$ cat config.mk
export PLATFORM = ihp-sg13g2
export DESIGN_NAME = ssp_reg_arbiter
export DESIGN_NICKNAME = d
export VERILOG_FILES = /design/src/rtl/ssp_reg_arbiter.sv
export SDC_FILE = /design/constraint.sdc
export NUM_CORES = 1
export LEC_CHECK = 0
export BUFFER_PORTS_ARGS = -buffer_cell sg13g2_buf_2
export CORE_AREA = 20 20 145 123
export CTS_BUF_LIST = sg13g2_buf_16
export DETAILED_ROUTE_END_ITERATION = 8
export DIE_AREA = 0 0 165 143
export GPL_TIMING_DRIVEN = 0
export HOLD_SLACK_MARGIN = 0.03
export PLACE_DENSITY = 0.61
export SLEW_MARGIN = 20
export SYNTH_ARGS = -nofsm -noshare
export SYNTH_HDL_FRONTEND = slang
export SYNTH_SLANG_ARGS = --single-unit
$ cat constraint.sdc
create_clock -name Clk -period 1.4 [get_ports Clk]
set_clock_uncertainty 0.2 [all_clocks]
set_input_delay 0.21 -clock Clk [delete_from_list [all_inputs] [get_ports Clk]]
set_output_delay 0.21 -clock Clk [all_outputs]
set_load 0.05 [all_outputs]
$ cat src/rtl/ssp_reg_arbiter.sv
// Round-robin arbiter sharing the ssp_uart register-access port between NREQ requesters.
// Each access runs SSEL/setup -> En pulse -> EOC (read capture) -> one-cycle response.
module ssp_reg_arbiter #(
  parameter int NREQ      = 2,
  parameter int SETUP_CYC = 1,
  parameter int EN_CYC    = 2
) (
  input  logic               Clk,
  input  logic               Rst,
  input  logic [NREQ-1:0]    Req_Valid,
  output logic [NREQ-1:0]    Req_Ready,
  input  logic [3*NREQ-1:0]  Req_RA,
  input  logic [NREQ-1:0]    Req_WnR,
  input  logic [12*NREQ-1:0] Req_DI,
  output logic [NREQ-1:0]    Rsp_Valid,
  output logic [11:0]        Rsp_DO,
  output logic               Rsp_Err,
  output logic               Busy,
  output logic               SSP_SSEL,
  output logic [2:0]         SSP_RA,
  output logic               SSP_WnR,
  output logic [11:0]        SSP_DI,
  output logic               SSP_En,
  output logic               SSP_EOC,
  input  logic [11:0]        SSP_DO
);

  localparam int PW   = (NREQ > 1) ? $clog2(NREQ) : 1;
  localparam int MAXC = (SETUP_CYC > EN_CYC) ? SETUP_CYC : EN_CYC;
  localparam int CW   = $clog2(MAXC) + 1;

  typedef enum logic [2:0] {
    S_IDLE, S_SETUP, S_ENABLE, S_EOC, S_RESP, S_ERR
  } state_t;

  state_t          state_q, state_d;
  logic [CW-1:0]   cnt_q, cnt_d;
  logic [PW-1:0]   ptr_q, ptr_d;
  logic [PW-1:0]   gnt_q, gnt_d;
  logic [2:0]      ra_q, ra_d;
  logic            wnr_q, wnr_d;
  logic [11:0]     di_q, di_d;
  logic [11:0]     rdata_q, rdata_d;

  logic            gnt_found;
  logic [PW-1:0]   gnt_idx;
  logic [2:0]      gnt_ra;
  logic            ssel;

  // Rotating priority scan: first valid requester at or after ptr_q.
  always_comb begin
    // NOTE: every variable written here gets a default first, so no latch is inferred.
    gnt_found = 1'b0;
    gnt_idx   = '0;
    for (int i = 0; i < NREQ; i++) begin
      if (!gnt_found && Req_Valid[(int'(ptr_q) + i) % NREQ]) begin
        gnt_found = 1'b1;
        gnt_idx   = PW'((int'(ptr_q) + i) % NREQ);
      end
    end
    gnt_ra = Req_RA[3*gnt_idx +: 3];
  end

  always_comb begin
    state_d   = state_q;
    cnt_d     = cnt_q;
    ptr_d     = ptr_q;
    gnt_d     = gnt_q;
    ra_d      = ra_q;
    wnr_d     = wnr_q;
    di_d      = di_q;
    rdata_d   = rdata_q;
    Req_Ready = '0;

    unique case (state_q)
      S_IDLE: begin
        // Ready is held off while reset is asserted so no requester sees a phantom accept.
        if (Rst && gnt_found) begin
          Req_Ready[gnt_idx] = 1'b1;
          gnt_d   = gnt_idx;
          ra_d    = gnt_ra;
          wnr_d   = Req_WnR[gnt_idx];
          di_d    = Req_DI[12*gnt_idx +: 12];
          rdata_d = '0;
          if (gnt_ra > 3'd4) begin
            state_d = S_ERR;
          end else begin
            state_d = S_SETUP;
            cnt_d   = CW'(SETUP_CYC - 1);
          end
        end
      end
      S_SETUP: begin
        if (cnt_q == '0) begin
          state_d = S_ENABLE;
          cnt_d   = CW'(EN_CYC - 1);
        end else begin
          cnt_d = cnt_q - 1'b1;
        end
      end
      S_ENABLE: begin
        if (cnt_q == '0) state_d = S_EOC;
        else             cnt_d   = cnt_q - 1'b1;
      end
      S_EOC: begin
        state_d = S_RESP;
        if (!wnr_q) rdata_d = SSP_DO;
      end
      S_RESP, S_ERR: begin
        state_d = S_IDLE;
        ptr_d   = (gnt_q == PW'(NREQ - 1)) ? '0 : gnt_q + 1'b1;
      end
      default: state_d = S_IDLE;
    endcase
  end

  always_comb begin
    ssel      = (state_q == S_SETUP) || (state_q == S_ENABLE) || (state_q == S_EOC);
    Busy      = (state_q != S_IDLE);
    SSP_SSEL  = ssel;
    SSP_RA    = ssel ? ra_q  : 3'd0;
    SSP_WnR   = ssel ? wnr_q : 1'b0;
    SSP_DI    = ssel ? di_q  : 12'd0;
    SSP_En    = (state_q == S_ENABLE);
    SSP_EOC   = (state_q == S_EOC);
    Rsp_Valid = '0;
    if ((state_q == S_RESP) || (state_q == S_ERR)) Rsp_Valid[gnt_q] = 1'b1;
    Rsp_DO    = (state_q == S_RESP) ? rdata_q : 12'd0;
    Rsp_Err   = (state_q == S_ERR);
  end

  always_ff @(posedge Clk) begin
    // NOTE: state registers use non-blocking assignments so every flop samples pre-edge values.
    if (!Rst) begin
      state_q <= S_IDLE;
      cnt_q   <= '0;
      ptr_q   <= '0;
      gnt_q   <= '0;
      ra_q    <= '0;
      wnr_q   <= 1'b0;
      di_q    <= '0;
      rdata_q <= '0;
    end else begin
      state_q <= state_d;
      cnt_q   <= cnt_d;
      ptr_q   <= ptr_d;
      gnt_q   <= gnt_d;
      ra_q    <= ra_d;
      wnr_q   <= wnr_d;
      di_q    <= di_d;
      rdata_q <= rdata_d;
    end
  end

endmodule

==> flow_metrics.env, run 1 <==
export IMPL_metal3_length_um=4090
export IMPL_synth_cells=207
export IMPL_routed_via_density=4.89
export IMPL_wl_um=9770
export IMPL_diodes=0
export IMPL_arrival_ns=1.01
export IMPL_synth_cell_types=26
export IMPL_finalSetupViolCount=2
export IMPL_start_util_pct=29.7
export IMPL_grt_overflow=0
export IMPL_yosysSeqAreaShare_pct=47.1
export IMPL_hold_violations=0
export IMPL_fin_tns_setup_ns=-0.0269
export IMPL_finish_utilization_pct=49.2
export IMPL_hold_end="rdata_q[4]"
export IMPL_clkSlewWorstSetupHoldPaths_ns=0.02
export IMPL_synth_commonest_cells="49 x and2_1, 35 x dfrbpq_1, 15 x nor2b_1"
export IMPL_ant_nets=0
export IMPL_wl_per_cell_um=25.3
export IMPL_slew_headroom_pct=92.2
export IMPL_hold_start="SSP_DO[4]"
export IMPL_violations="negative setup slack"
export IMPL_timing_final_crit_period_ns=1.42
export IMPL_port_buffers=83
export IMPL_die_h_um=143
export IMPL_cp_end_kind="output port"
export IMPL_path_max_fanout=6
export IMPL_synth_most_common_cell="and2_1"
export IMPL_synthToLayoutAreaGrowth_pct=65.9
export IMPL_num_tap_cells=0
export IMPL_cts_buffers=9
export IMPL_dpl_hpwl_um=7470
export IMPL_p_leak_nw=443
export IMPL_dp_cells=337
export IMPL_drv_fanout=0
export IMPL_cts_buffer_depth=2
export IMPL_fmax_mhz=705
export IMPL_cp_start_kind="flop"
export IMPL_path_class="reg2out"
export IMPL_htreeDepth=3
export IMPL_grt_pass1_vias=2025
export IMPL_syn_area_sq_um=3640
export IMPL_r2r_end="di_q[0]"
export IMPL_clock_sinks=35
export IMPL_num_vias=1893
export IMPL_p_total_mw=4.75
export IMPL_tightest_slew_ns=0.195
export IMPL_drv_cap=0
export IMPL_n_fill_cell=726
export IMPL_drv_slew=0
export IMPL_grt_max_degree=9
export IMPL_grt_pass1_wl_um=14200
export IMPL_rsz0062_at_grt="true"
export IMPL_wl_metal2_um=5550
export IMPL_metal4WireLength_um=121
export IMPL_fin_cells=387
export IMPL_nNetsFinal=432
export IMPL_track_usage_pct=5.63
export IMPL_antenna_found_initial=0
export IMPL_yosysWarningCount=1
export IMPL_synth_seq_cells=35
export IMPL_outcome="finished, violations left"
export IMPL_required_ns=0.99
export IMPL_ir_drop_v=0.0113
export IMPL_holdPathStages=3
export IMPL_core_sq_um=12300
export IMPL_cts_root_buf="buf_16"
export IMPL_dominantRegCellSynth="dfrbpq_1"
export IMPL_r2r_start="state_q[0]"
export IMPL_die_area_sq_um=23600
export IMPL_yosys_area_top_type="dfrbpq_1"
export IMPL_synthTopCellsByArea="dfrbpq_1 47%, and2_1 12%, mux2_2 7.7%"
export IMPL_place_congestion=0.517
export IMPL_fin_ws_ns=-0.0184
export IMPL_row_count=26
export IMPL_fin_crit_sh_pct=101
export IMPL_power_density_nw_per_um2=786
export IMPL_io_pins=85
export IMPL_drive_gt1_share_pct=38.2
export IMPL_cts_tree="done"
export IMPL_clock_latency_ns=0.16
export IMPL_drc=0
export IMPL_drt_iter0_drc=68
export IMPL_synth_area_per_cell_sq_um=17.6
export IMPL_hold_class="in2reg"
export IMPL_die_x_um=165
export IMPL_rrSetupSlack_ns=0.04
export IMPL_drt_first_pass_iters=4
export IMPL_yosysTopAreaCellShare_pct=47.1
export IMPL_r2r_cells=8
==> final cells by class <==
cell class              instances  area, sq um  share of cell area (%)
multi-input cells             155         1770                    29.3
flip-flops and latches         35         1720                    28.5
repair buffers                137         1720                    28.5
clock buffers                   9          408                    6.76
tie cells                      35          254                    4.21
plain buffers                   9          125                    2.07
clock inverters                 5         27.2                   0.451
inverters                       2         10.9                   0.180
==> placed cells by master, fill, tap and decap left out, drive strengths merged <==
master,netlist,routed
or2,3,3
inv,2,7
a21oi,7,7
nor2b,15,15
nand2b,5,5
buf,14,154
o21ai,6,6
or3,1,1
nand4,2,2
a22oi,13,13
a21o,3,3
and3,5,5
and2,49,49
nand2,3,3
dlygate4sd3,0,1
tiehi,1,35
mux2,28,28
nand3,4,4
nand3b,1,1
dfrbpq,35,35
nor2,10,10
==> logic make-up (layout without fill, tap and decap cells) <==
group | after synthesis | after routing | synth area share, %
other | 1 | 35 | 0.199
AOI/OAI and AO/OA | 29 | 29 | 8.16
muxes | 28 | 28 | 14.7
DFF | 35 | 35 | 47.1
buffers and inverters | 16 | 162 | 5.04
and+or+nand+nor | 98 | 98 | 24.8
==> worst max-delay path by stage <==
| stage | from | end | slack (ns) | cells after the start |
|---|---|---|---|---|
| after floorplan | state_q[0] | gnt_q | -0.05 | 8 |
| after global placement | state_q[1] | SSP_DI[10] | -0.18 | 5 |
| after detailed placement | Req_Valid[0] | di_q[10] | -0.54 | 10 |
| after CTS | state_q[1] | Req_Ready[0] | -0.07 | 7 |
| after global routing | state_q[0] | Req_Ready[0] | -0.07 | 6 |
| final | state_q[0] | Req_Ready[0] | -0.02 | 6 |
==> flip-flops by register name, indices dropped and copies added, names as in the netlist <==
register  flops
cnt_q         2
di_q         12
gnt_q         1
ptr_q         1
ra_q          3
rdata_q      12
state_q       3
wnr_q         1
==> critical path, cell delays in order (launching register included) <==
cell	delay, ns
dfrbpq_2	0.19
buf_8	0.08
or3_1	0.16
nor2_2	0.11
buf_8	0.10
and2_2	0.11
buf_8	0.09
==> what timing repair did <==
action,in CTS,in global routing
gates resized for setup,78,33
pin swaps,10,16
hold endpoints to repair,1,0
setup endpoints to repair,58,48
hold buffers,1,0
setup buffers,30,14
gates cloned,0,0
==> power breakdown <==
part	internal, mW	switching (mW)
Clock	0.943	0.370
Sequential	1.60	0.0661
Combinational	0.938	0.832
Total	3.48	1.27
==> stage by stage <==
step / setup slack [ns] / instance area [sq um] / hold slack (ns)
floorplan: -0.0456 / 3890 / 0.0575
global placement: -0.180 / 4650 / 0.0690
detailed placement: -0.536 / 4740 / 0.0689
finish: -0.0184 / 6040 / 0.0443
global route: -0.0712 / 6040 / 0.0360
CTS: -0.0681 / 5850 / 0.0303
==> metal layers <==
| metal | part of all wire, % | GRT usage, % |
|---|---|---|
| Metal5 | 0.051 | 0 |
| Metal4 | 1.2 | 0 |
| Metal3 | 42 | 8.71 |
| Metal2 | 57 | 14.5 |
Note: power is estimated with default switching activity, not from simulation.
==> run 2, diff against run 1 <==
==> constraint.sdc (replaced) <==
create_clock -name Clk -period 1.6 [get_ports Clk]
set_clock_uncertainty 0.2 [all_clocks]
set_input_delay 0.24 -clock Clk [delete_from_list [all_inputs] [get_ports Clk]]
set_output_delay 0.24 -clock Clk [all_outputs]
set_load 0.05 [all_outputs]
==> flow_metrics.env, run 2 (same netlist as run 1, synthesis figures left out) <==
export IMPL_slew_headroom_pct=92.3
export IMPL_finalSetupViolCount=0
export IMPL_port_buffers=83
export IMPL_layout_commonest_cell="buf_2"
export IMPL_place_congestion=0.504
export IMPL_wl_per_cell_um=24.7
export IMPL_cts_tree="done"
export IMPL_crit_slowest_cell="dfrbpq_1"
export IMPL_clkSlewWorstSetupHoldPaths_ns=0.02
export IMPL_drv_slew=0
export IMPL_metal4WireLength_um=68
export IMPL_worstPathCellList="buf_8 -> buf_16 -> or3_1 -> nor2_2 -> buf_8 -> buf_16 -> and2_1 -> buf_8"
export IMPL_cp_end_kind="output port"
export IMPL_grt_max_degree=9
export IMPL_antenna_found_initial=0
export IMPL_start_util_pct=29.7
export IMPL_ant_nets=0
export IMPL_place_area_sq_um=4740
export IMPL_path_max_fanout=8
export IMPL_metal3_length_um=3920
export IMPL_cts_buffers=9
export IMPL_timing_hold_ws_ns=0.0769
export IMPL_finish_utilization_pct=44.6
export IMPL_wl_metal2_um=5010
export IMPL_hold_class="in2reg"
export IMPL_cts_hold_buf=0
export IMPL_ir_drop_v=0.0107
export IMPL_fin_crit_sh_pct=97.0
export IMPL_timing_final_crit_period_ns=1.55
export IMPL_arrival_ns=1.11
export IMPL_grt_pass1_wl_um=13300
export IMPL_track_usage_pct=5.16
export IMPL_drt_iter0_drc=59
export IMPL_clock_sinks=35
export IMPL_n_fill_cell=765
export IMPL_grt_overflow=0
export IMPL_p_leak_nw=463
export IMPL_rsz0062_at_grt="true"
export IMPL_core_sq_um=12300
export IMPL_num_tap_cells=0
export IMPL_crit_top_cell="buf_8"
export IMPL_multi_input_area_sq_um=1750
export IMPL_design_area_sq_um=5480
export IMPL_synthToLayoutAreaGrowth_pct=50.4
export IMPL_rrSetupSlack_ns=0.11
export IMPL_reg_largest_list="di_q x12, rdata_q x12"
export IMPL_cts_root_buf="buf_16"
export IMPL_cp_top_family="buffers and inverters"
export IMPL_diodes=0
export IMPL_drt_first_pass_iters=4
export IMPL_cp_start_kind="flop"
export IMPL_path_buf_inv=5
export IMPL_dp_cells=337
export IMPL_hold_violations=0
export IMPL_htreeDepth=3
export IMPL_tightest_slew_ns=0.193
export IMPL_drv_cap=0
export IMPL_nNetsFinal=409
export IMPL_path_class="reg2out"
export IMPL_wl_um=9000
export IMPL_die_h_um=143
export IMPL_outcome="complete, no violations"
export IMPL_regArea_sq_um=1720
export IMPL_grt_pass1_vias=1987
export IMPL_fin_cells=364
export IMPL_required_ns=1.16
export IMPL_power_density_nw_per_um2=710
export IMPL_die_x_um=165
export IMPL_row_count=26
export IMPL_io_pins=85
export IMPL_cpPeakStageDelay_ns=0.18
export IMPL_dpl_hpwl_um=7290
export IMPL_num_vias=1790
export IMPL_die_area_sq_um=23600
export IMPL_fmax_mhz=644
export IMPL_cts_buffer_depth=2
export IMPL_drc=0
export IMPL_routed_via_density=4.92
export IMPL_final_cell_mix="80 x buf_2, 49 x and2_1, 35 x tiehi"
export IMPL_drive_gt1_share_pct=36.8
export IMPL_clock_latency_ns=0.16
export IMPL_drv_fanout=0
-- run 2: what timing repair did --
action,in CTS,in global routing
gates cloned,0,0
pin swaps,3,2
setup buffers,6,8
setup endpoints to repair,46,34
gates resized for setup,31,9
-- run 2: metal layers --
layer | GRT usage (%) | vias to the layer above | share of wire, %
Metal5 | 0 | - | 0
Metal3 | 8.36 | 5 | 44
Metal1 | - | 1010 | -
Metal4 | 0 | 0 | 0.76
Metal2 | 12.8 | 775 | 56
-- run 2: worst paths after layout --
path | from | to | cells after the start
max | state_q[0] | Req_Ready[0] | 8
min | SSP_DO[3] | rdata_q[3] | 3
max reg2reg | state_q[0] | rdata_q[11] | 10
min reg2reg | cnt_q[1] | cnt_q[1] | 1
-- run 2: through the flow --
stage                     setup TNS, ns  power (mW)  worst slack, ns
after floorplan                       0        2.26            0.101
after global placement           -0.826        2.54          -0.0934
after detailed placement          -7.33        2.58           -0.374
after CTS                             0        3.84          0.00934
after global routing            -0.0318        4.05          -0.0318
final                                 0        3.89           0.0476
-- run 2: report_power, final --
part           total, mW  switching (mW)  internal [mW]
Clock               1.14           0.314          0.825
Sequential          1.45          0.0529           1.39
Combinational       1.30           0.663          0.638
-- run 2: final cells by class --
cell class	instances	share of cell area, %
inverters	2	0.199
tie cells	35	4.64
clock inverters	5	0.497
flip-flops and latches	35	31.3
multi-input cells	155	32.0
clock buffers	9	7.46
plain buffers	13	2.92
repair buffers	110	20.9
-- run 2: worst min-delay path, stage by stage --
cell and delay, ns:
buf_2 0.06, a22oi_1 0.07, nor2b_1 0.03
==> run 3, diff against run 2 <==
==> constraint.sdc (replaced) <==
create_clock -name Clk -period 1.9 [get_ports Clk]
set_clock_uncertainty 0.2 [all_clocks]
set_input_delay 0.285 -clock Clk [delete_from_list [all_inputs] [get_ports Clk]]
set_output_delay 0.285 -clock Clk [all_outputs]
set_load 0.05 [all_outputs]
==> flow_metrics.env, run 3 (same netlist as run 1, synthesis figures left out) <==
export IMPL_ir_drop_v=0.00569
export IMPL_p_sw_uw=839
export IMPL_dpl_hpwl_um=7310
export IMPL_drv_slew=0
export IMPL_drc=0
export IMPL_synthToLayoutAreaGrowth_pct=43.4
export IMPL_regArea_sq_um=1710
export IMPL_power_frac_seq_pct=38.6
export IMPL_arrival_ns=1.33
export IMPL_fin_crit_sh_pct=95.5
export IMPL_fin_tns_setup_ns=0
export IMPL_cp_top_family="buffers and inverters"
export IMPL_swShare_pct=26.7
export IMPL_hold_class="reg2reg"
export IMPL_track_usage_pct=5.12
export IMPL_required_ns=1.41
export IMPL_metal4_usage_pct=0
export IMPL_grt_overflow=0
export IMPL_antenna_found_initial=0
export IMPL_worstPathCellList="buf_8 -> buf_1 -> or3_1 -> buf_4 -> nor2_2 -> buf_8 -> buf_4 -> and2_1 -> buf_4"
export IMPL_start_util_pct=29.7
export IMPL_n_fill_cell=794
export IMPL_design_area_sq_um=5220
export IMPL_htreeDepth=3
export IMPL_die_x_um=165
export IMPL_rsz0062_at_grt="false"
export IMPL_p_leak_nw=469
export IMPL_diodes=0
export IMPL_multi_input_area_sq_um=1740
export IMPL_core_sq_um=12300
export IMPL_outcome="complete, no violations"
export IMPL_cts_buffer_depth=2
export IMPL_die_h_um=143
export IMPL_tightest_slew_ns=0.214
export IMPL_crit_slowest_cell="dfrbpq_1"
export IMPL_grt_pass1_vias=1948
export IMPL_num_tap_cells=0
export IMPL_grt_max_degree=9
export IMPL_metal3_usage_pct=8.81
export IMPL_grt_pass1_wl_um=13100
export IMPL_cts_root_buf="buf_16"
export IMPL_ant_nets=0
export IMPL_power_internal_mw=2.30
export IMPL_clock_sinks=35
export IMPL_drv_cap=0
export IMPL_cpPeakStageDelay_ns=0.18
export IMPL_cts_buffers=9
export IMPL_timing_final_crit_period_ns=1.82
export IMPL_wl_um=8920
export IMPL_busiest_layer="Metal2"
export IMPL_clock_latency_ns=0.16
export IMPL_routed_via_density=4.92
export IMPL_cts_tree="done"
export IMPL_fmax_mhz=551
export IMPL_port_buffers=83
export IMPL_final_cell_mix="85 x buf_2, 49 x and2_1, 35 x dfrbpq_1, 35 x tiehi, 18 x buf_1"
export IMPL_drive_gt1_share_pct=34.5
export IMPL_path_max_fanout=8
export IMPL_clkSlewWorstSetupHoldPaths_ns=0.02
export IMPL_drt_first_pass_iters=2
export IMPL_num_vias=1742
export IMPL_cp_start_kind="flop"
export IMPL_power_density_nw_per_um2=602
export IMPL_nNetsFinal=399
export IMPL_hold_violations=0
export IMPL_path_class="reg2out"
export IMPL_use_metal2_pct=12.0
export IMPL_wl_per_cell_um=25.2
export IMPL_combPwrFrac_pct=30.9
export IMPL_crit_top_cell="buf_4"
export IMPL_layout_commonest_cell="buf_2"
export IMPL_reg_largest_list="di_q x12, rdata_q x12"
export IMPL_place_congestion=0.521
export IMPL_slew_headroom_pct=91.5
export IMPL_path_buf_inv=6
export IMPL_clock_power_share_pct=30.5
export IMPL_finalSetupViolCount=0
export IMPL_cp_end_kind="output port"
export IMPL_die_area_sq_um=23600
export IMPL_place_area_sq_um=4730
export IMPL_row_count=26
export IMPL_cts_hold_buf=0
export IMPL_drt_iter0_drc=28
export IMPL_drv_fanout=0
export IMPL_io_pins=85
[run 3: timing repair]
item	CTS	global route
pin swaps	2	0
setup buffers	3	0
endpoints found under the setup margin	13	10
gates resized for setup	4	4
[run 3: through the flow]
| step | util (%) | worst slack (ns) | std cells | power, mW | hold slack (ns) |
|---|---|---|---|---|---|
| floorplan | - | 0.270 | 241 | 1.91 | 0.0575 |
| global placement | 37.8 | 0.213 | 324 | 2.13 | 0.0690 |
| detailed placement | 38.6 | -0.200 | 337 | 2.17 | 0.0689 |
| CTS | 42.4 | 0.00971 | 354 | 3.17 | 0.0756 |
| global route | 42.5 | 0.00269 | 354 | 3.28 | 0.0938 |
| finish | 42.5 | 0.0850 | 354 | 3.14 | 0.0709 |
[run 3: final timing paths]
check / startpoint / end / slack (ns) / cells after the start
max reg2reg: state_q[0] / rdata_q[10] / 0.14 / 11
min: cnt_q[1] / cnt_q[1] / 0.07 / 1
min reg2reg: cnt_q[1] / cnt_q[1] / 0.07 / 1
max: state_q[0] / Req_Ready[0] / 0.08 / 9
[run 3: layer usage]
metal,vias up,routed length [um]
Metal2,749,4810
Metal4,0,7
Metal3,4,4100
Metal1,989,-
Metal5,-,0
[run 3: cell type report]
class                   instances  share of cell area (%)
multi-input cells             155                    33.3
plain buffers                  14                    3.30
tie cells                      35                    4.87
flip-flops and latches         35                    32.9
clock inverters                 5                   0.522
clock buffers                   9                    7.82
inverters                       2                   0.209
repair buffers                 99                    17.1
[run 3: power groups by stage]
stage,Clock (mW),Combinational (mW),Sequential [mW]
after floorplan,0,0.691,1.21
after global placement,0,0.906,1.23
after detailed placement,0,0.951,1.22
after CTS,0.978,0.978,1.22
after global routing,1.00,1.06,1.22
final,0.958,0.971,1.21
[run 3: worst reg2reg max path: stages (launching register included)]
cell and delay [ns]:
dfrbpq_1 0.18, buf_8 0.08, buf_1 0.12, or3_1 0.17, buf_4 0.09, nor2_2 0.09
buf_1 0.19, nor2_2 0.09, buf_4 0.09, buf_1 0.16, a22oi_1 0.13, nor2b_1 0.05
